==> src/rtl/writeback_regfile.sv <==
// writeback_regfile -- Y86-64 write-back stage.
//
// Captures the memory-stage outputs (m_*) into the W pipeline register,
// commits W_valE / W_valM to the 15-entry register file, and serves the two
// combinational decode read ports. It also exports the W fields used by
// forwarding, the processor status, a sticky halt flag and a retire counter.
//
// Ports
//   clk, rst_n            rising-edge clock, async active-low reset
//   m_stat/icode/valE/valM/dstE/dstM   instruction leaving data_memory
//   W_stall, W_bubble     W register hold / NOP-insert controls (stall wins)
//   d_srcA, d_srcB        decode read addresses (15 = RNONE reads 0)
//   d_rvalA, d_rvalB      decode read data
//   W_icode/dstE/dstM/valE/valM        W register contents
//   Stat                  W_stat; a bubble reports SAOK
//   halted                sticky, set the edge after an exception reaches W
//   retire_cnt            SAOK instructions that have left W (wraps)
//
// Configuration
//   WB_BYPASS_EN  when defined, a read whose address matches the register
//                 being committed this cycle returns the committing value
//                 (valM over valE). When undefined, reads return the
//                 contents before the edge, and the pipeline forwarding
//                 logic resolves that hazard.
module writeback_regfile #(
  parameter int                DATA_W   = 64,
  parameter logic [DATA_W-1:0] RSP_INIT = '0,
  parameter int                CNT_W    = 32
) (
  input  logic              clk,
  input  logic              rst_n,
  input  logic [2:0]        m_stat,
  input  logic [3:0]        m_icode,
  input  logic [DATA_W-1:0] m_valE,
  input  logic [DATA_W-1:0] m_valM,
  input  logic [3:0]        m_dstE,
  input  logic [3:0]        m_dstM,
  input  logic              W_stall,
  input  logic              W_bubble,
  input  logic [3:0]        d_srcA,
  input  logic [3:0]        d_srcB,
  output logic [DATA_W-1:0] d_rvalA,
  output logic [DATA_W-1:0] d_rvalB,
  output logic [3:0]        W_icode,
  output logic [3:0]        W_dstE,
  output logic [3:0]        W_dstM,
  output logic [DATA_W-1:0] W_valE,
  output logic [DATA_W-1:0] W_valM,
  output logic [2:0]        Stat,
  output logic              halted,
  output logic [CNT_W-1:0]  retire_cnt
);

  localparam logic [2:0] SAOK  = 3'd1;
  localparam logic [2:0] SADR  = 3'd2;
  localparam logic [2:0] SINS  = 3'd3;
  localparam logic [2:0] SHLT  = 3'd4;
  localparam logic [3:0] INOP  = 4'h1;
  localparam logic [3:0] RNONE = 4'hF;
  localparam int         NREGS = 15;

  typedef struct packed {
    logic              valid;
    logic [2:0]        stat;
    logic [3:0]        icode;
    logic [DATA_W-1:0] valE;
    logic [DATA_W-1:0] valM;
    logic [3:0]        dstE;
    logic [3:0]        dstM;
  } w_reg_t;

  localparam w_reg_t W_BUBBLE = '{valid: 1'b0, stat: SAOK, icode: INOP,
                                  valE: '0, valM: '0, dstE: RNONE, dstM: RNONE};

  w_reg_t            w_q;
  logic [DATA_W-1:0] regs [NREGS];

  logic w_exc;
  logic commit;
  logic w_hold;
  logic retire;

  assign w_exc  = (w_q.stat == SADR) || (w_q.stat == SINS) || (w_q.stat == SHLT);
  assign commit = (w_q.stat == SAOK) && !halted;
  // An excepting instruction freezes W as soon as it arrives, so Stat keeps
  // reporting the fault after halted rises.
  assign w_hold = halted || W_stall || w_exc;
  assign retire = w_q.valid && commit && !W_stall;

  // W pipeline register
  always_ff @(posedge clk or negedge rst_n) begin
    if (!rst_n) begin
      w_q <= W_BUBBLE;
    end else if (w_hold) begin
      w_q <= w_q;
    end else if (W_bubble) begin
      w_q <= W_BUBBLE;
    end else begin
      w_q <= '{valid: 1'b1, stat: m_stat, icode: m_icode, valE: m_valE,
               valM: m_valM, dstE: m_dstE, dstM: m_dstM};
    end
  end

  // Register file. A stalled SAOK instruction rewrites the same values each
  // cycle, which is harmless. When dstE == dstM (popq %rsp), valM wins.
  always_ff @(posedge clk or negedge rst_n) begin
    if (!rst_n) begin
      for (int i = 0; i < NREGS; i++)
        regs[i] <= (i == 4) ? RSP_INIT : '0;
    end else if (commit) begin
      for (int i = 0; i < NREGS; i++) begin
        if (w_q.dstM == 4'(i))      regs[i] <= w_q.valM;
        else if (w_q.dstE == 4'(i)) regs[i] <= w_q.valE;
      end
    end
  end

  // Sticky halt and retire counter
  always_ff @(posedge clk or negedge rst_n) begin
    if (!rst_n) begin
      halted     <= 1'b0;
      retire_cnt <= '0;
    end else begin
      if (w_exc) halted <= 1'b1;
      if (retire) retire_cnt <= retire_cnt + CNT_W'(1);
    end
  end

  // Read ports. RNONE never matches an entry in the loop, so it reads 0.
  logic [DATA_W-1:0] file_a, file_b;

  always_comb begin
    file_a = '0;
    file_b = '0;
    for (int i = 0; i < NREGS; i++) begin
      if (d_srcA == 4'(i)) file_a = regs[i];
      if (d_srcB == 4'(i)) file_b = regs[i];
    end
  end

`ifdef WB_BYPASS_EN
  always_comb begin
    d_rvalA = file_a;
    if (commit && (w_q.dstM != RNONE) && (d_srcA == w_q.dstM))      d_rvalA = w_q.valM;
    else if (commit && (w_q.dstE != RNONE) && (d_srcA == w_q.dstE)) d_rvalA = w_q.valE;
  end

  always_comb begin
    d_rvalB = file_b;
    if (commit && (w_q.dstM != RNONE) && (d_srcB == w_q.dstM))      d_rvalB = w_q.valM;
    else if (commit && (w_q.dstE != RNONE) && (d_srcB == w_q.dstE)) d_rvalB = w_q.valE;
  end
`else
  assign d_rvalA = file_a;
  assign d_rvalB = file_b;
`endif

  assign W_icode = w_q.icode;
  assign W_dstE  = w_q.dstE;
  assign W_dstM  = w_q.dstM;
  assign W_valE  = w_q.valE;
  assign W_valM  = w_q.valM;
  assign Stat    = w_q.stat;

endmodule

==> config.mk <==
export PLATFORM = ihp-sg13g2
export DESIGN_NAME = writeback_regfile
export DESIGN_NICKNAME = d
export VERILOG_FILES = /design/src/rtl/writeback_regfile.sv
export SDC_FILE = /design/constraint.sdc
export NUM_CORES = 2
export LEC_CHECK = 0
export ABC_AREA = 1
export BUFFER_PORTS_ARGS = -buffer_cell sg13g2_buf_4
export CAP_MARGIN = 15
export CORE_UTILIZATION = 47
export CTS_BUF_LIST = sg13g2_buf_8
export DETAILED_ROUTE_END_ITERATION = 7
export PLACE_DENSITY = 0.7
export SLEW_MARGIN = 20
export SYNTH_ARGS = -nofsm -noshare
export SYNTH_HDL_FRONTEND = slang
export SYNTH_SLANG_ARGS = --single-unit
==> constraint.sdc <==
create_clock -name clk -period 2.05 [get_ports clk]
set_clock_uncertainty 0.2 [all_clocks]
set_input_delay 0.205 -clock clk [delete_from_list [all_inputs] [get_ports clk]]
set_output_delay 0.205 -clock clk [all_outputs]
set_load 0.1 [all_outputs]
---- Word-level counts from Yosys, hierarchy flattened ----
Index checks and enable logic that the tools add are counted.
operators by class
  div/mod/pow operators ................... 0
  add/sub/neg operators ................... 1
  order comparisons ....................... 0
  multiply operators ...................... 0
  equality and inequality tests ........... 60
  reductions and logical operators ........ 43
  shift operators ......................... 0
  bitwise logic cells ..................... 0
  muxes and demuxes ....................... 61
operators with widths
  operator                                                               number
  64-bit 2-to-1 mux                                                      60
  144-bit 2-to-1 mux                                                     1
  4-bit equality test, second input constant                             28
  4-bit by 3-bit equality test with 1-bit output, second input constant  16
  32-bit by 1-bit adder with 32-bit output, second input constant        1
  4-bit by 2-bit equality test with 1-bit output, second input constant  8
  2-bit AND reduction                                                    15
  2-bit nonzero test                                                     15
  4-bit by 1-bit equality test with 1-bit output, second input constant  4
  4-bit logical NOT                                                      4
  3-bit by 2-bit equality test with 1-bit output, second input constant  2
  1-bit logical OR                                                       4
  3-bit by 1-bit equality test with 1-bit output, second input constant  1
  3-bit equality test, second input constant                             1
  1-bit logical AND                                                      3
  1-bit logical NOT                                                      2
word-level totals
  bits in writable memories ............... 0
  input bits .............................. 155
  latch bits .............................. 0
  bits in registers ....................... 1137
  bits in read-only memories .............. 0
  output and inout bits ................... 304
  memories ................................ 0

---- Longest topological paths before layout ----
  depth after elaboration ................. 16
  depth in mapped cells ................... 11
  gate-level depth less buffers ........... 10

---- Worst setup path before layout ----
Ideal clock, no wire load.
  path kind ............................... input-to-output
  from .................................... input port d_srcB[3]
  to ...................................... output port d_rvalB[40]
  stages on the path ...................... 9
  path buffers ............................ 4
  data required time ...................... 1645 ps
  path slack .............................. -213 ps
  arrival ................................. 1858 ps
  cells stage by stage .................... buf_1 > nor2_1 > inv_1 > nor2_1 > buf_2 > buf_1 > buf_1 > a221oi_1 > nand4_1
between the ends
  word-level cells in the longest chain between the ends .. 16
RTL lines
  element                          line  text
  start: declaration               41    input logic [3:0] d_srcB,
  4-bit logical NOT                137   if (d_srcB == 4'(i)) file_b = regs[i];
  64-bit 2-to-1 mux (14 in a row)  137
  64-bit 2-to-1 mux (*)            137
  end: declaration                 43    output logic [DATA_W-1:0] d_rvalB,
Every way passes the cells marked *; elsewhere a longest branch is shown, timed or not.

==> impl_metrics.json <==
{
  "clkSinkCount": 1137,
  "numCtsBuffers": 193,
  "status": "complete, but fails checks",
  "fin_ws_ns": -0.08893,
  "grt_pass1_wl_um": 602300,
  "root_buffer": "buf_8",
  "p_per_area_mw_per_mm2": 531.4,
  "multiInputGateArea_mm2": 0.05285,
  "violations": "max-fanout violations, negative setup slack",
  "fin_crit_ns": 2.139,
  "fin_cells": 10530,
  "die_area_mm2": 0.2877,
  "core_mm2": 0.2500,
  "yosysWarnings": 1,
  "drtIter0Drc": 8289,
  "fanout_violations": 1,
  "dr_wl_metal3_um": 199200,
  "final_max_slew_viol_count": 0,
  "slew_headroom_pct": 84.05,
  "synth.distinct_cells": 32,
  "grt_max_degree": 17,
  "min_period_over_period_pct": 104.3,
  "regArea_mm2": 0.05593,
  "cp_data_required_time_ns": 2.24,
  "leakagePower_nw": 7375,
  "initial_core_util_pct": 47.26,
  "portBuffers": 458,
  "ys_seq_area_share_pct": 47.14,
  "drive_above_1_share_pct": 16.00,
  "tightest_slew_ns": 0.3999,
  "wl_um": 431800,
  "cap_viol_max_count": 0,
  "layout_common_cells": "1818 x nor2_1, 1664 x a21oi_1, 1335 x buf_1",
  "die_x_um": 536.4,
  "hp-class": "reg2reg",
  "startpoint_type": "flip-flop",
  "drt_first_pass_iters": 7,
  "cts_tree": "done",
  "nFillCells": 13140,
  "vias": 75880,
  "grt_overflow": 0,
  "end_kind": "flip-flop",
  "drt-metal2-wl_um": 175100,
  "final_common_cell": "nor2_1",
  "hold_viol_final": 0,
  "nets": 10670,
  "taps": 0,
  "grt_use_total_pct": 18.54,
  "place_inst": 9833,
  "clockBufferDepth": 4,
  "syn_avg_cell_area_um2": 13.77,
  "drc": 0,
  "fp-row-count": 132,
  "wire_per_inst_um": 41.00,
  "antenna_cells": 0,
  "worstPathMaxFanout": 3,
  "rsz0062_at_grt": "true",
  "viasPerCell": 7.206,
  "setup_viol": 12,
  "insertion_delay_ns": 0.50,
  "synth_cells": 8583,
  "pin_count": 459,
  "yosys_register_bits": 1137,
  "synth_fp_nets": 8738,
  "chipHeight_um": 536.4,
  "clkTransAtPathRegs_ns": 0.04,
  "cts_htree_levels": 5,
  "ant_nets": 0,
  "hpwl_um": 329200,
  "antenna_found_initial": 0,
  "gp_congestion": 0.6008,
  "holdWs_ns": 0.09326,
  "crit_type": "reg2reg",
  "irDropWorstVdd_mv": 16.82,
  "clock.fmax_mhz": 467.5,
  "crit_arrival_ns": 2.33,
  "dr_wl_metal4_um": 49660,
  "area_delta_synth_final_pct": 26.75,
  "grt_pass1_vias": 70500,
  "syn_area_mm2": 0.1182
}
-- critical path, cell delays in order (launching register included) --
cell	delay, ns
dfrbpq_1	0.18
inv_2	0.06
buf_1	0.09
buf_1	0.07
buf_1	0.07
buf_1	0.06
buf_1	0.07
buf_1	0.07
buf_1	0.07
buf_1	0.07
buf_1	0.08
buf_1	0.07
buf_1	0.07
buf_1	0.07
buf_1	0.06
buf_1	0.07
buf_1	0.07
buf_1	0.07
buf_1	0.07
buf_1	0.07
buf_1	0.06
buf_1	0.07
buf_1	0.06
buf_1	0.07
o21ai_1	0.05
-- state kept, by name, indices dropped and copies added (netlist names) --
signal and count:
Stat 3, W_dstE 4, W_dstM 4, W_icode 4, W_valE 64, W_valM 64
halted 1, regs 960, retire_cnt 32, w_q 1
-- Yosys cell counts, drive strengths merged --
cell	n	share of area (%)
or4	7	0.086
nand2	750	4.6
and3	17	0.18
and4	54	0.66
a221oi	137	1.7
o21ai	495	3.8
or3	1	0.011
inv	404	1.9
nand2b	73	0.56
nand4	173	1.6
nor2b	79	0.61
nor3	11	0.12
dfrbpq	1137	47
a21o	13	0.14
nor4	32	0.30
nand3b	4	0.043
xnor2	12	0.15
xor2	6	0.074
nand3	31	0.24
a21oi	1672	13
buf	1047	6.8
or2	27	0.21
and2	26	0.20
a22oi	493	4.5
nor2	1882	12
-- through the flow --
stage	worst slack [ns]	setup TNS, ns	area, um^2	utilization, %	power [mW]
floorplan	-0.07170	-1.781	120700	-	54.82
global placement	-0.3130	-4.154	134800	53.92	62.88
detailed placement	-0.2688	-4.582	134800	53.92	63.48
CTS	-0.08066	-0.7881	147200	58.87	77.89
global route	-0.1694	-3.101	149800	59.90	82.03
finish	-0.08893	-0.4245	149800	59.90	79.59
-- path summary, 6_finish.rpt --
kind                           startpoint             end  slack [ns]  cells after the start
max                             regs[464]       regs[464]       -0.09                     24
min                        retire_cnt[31]  retire_cnt[31]        0.09                      1
max reg2reg                     regs[464]       regs[464]       -0.09                     24
min reg2reg                retire_cnt[31]  retire_cnt[31]        0.09                      1
max in group asynchronous           rst_n       regs[541]        0.70                      6
min in group asynchronous           rst_n       regs[542]        0.34                      4
-- power by group --
part | switching, mW | internal (mW)
registers | 3.49 | 37.0
logic | 17.1 | 8.11
clock network | 6.35 | 7.57
total | 26.9 | 52.6
-- cell families after synthesis --
| logic type | count (synthesis) | share of synthesized area [%] |
|---|---|---|
| DFF | 1137 | 47.14 |
| xor gates and xnor gates | 18 | 0.2211 |
| AOI/OAI and AO/OA | 2810 | 22.99 |
| and+or+nand+nor | 3167 | 21.00 |
| buffers and inverters | 1451 | 8.646 |
-- routing by layer --
layer	vias to the layer above	track usage, %	share of wire, %
Metal5	-	0.6591	1.8
Metal4	584	2.797	12
Metal3	6225	31.71	46
Metal2	35210	39.71	41
Metal1	33870	-	-
-- final cells by class --
class,instances,share of cell area [%]
Clock buffer,210,3.307
Clock inverter,5,0.02544
Inverter,404,1.658
Multi-Input combinational cell,5995,35.29
Sequential cell,1137,37.34
Timing Repair Buffer,2779,22.38
-- what timing repair did --
action / CTS / global route
resized for setup: 254 / 338
endpoints found under the hold margin: 205 / 1
setup endpoints to repair: 76 / 172
hold buffers: 307 / 1
pin swaps: 63 / 122
setup buffers: 99 / 88
Power figures use the tool's default switching activity.
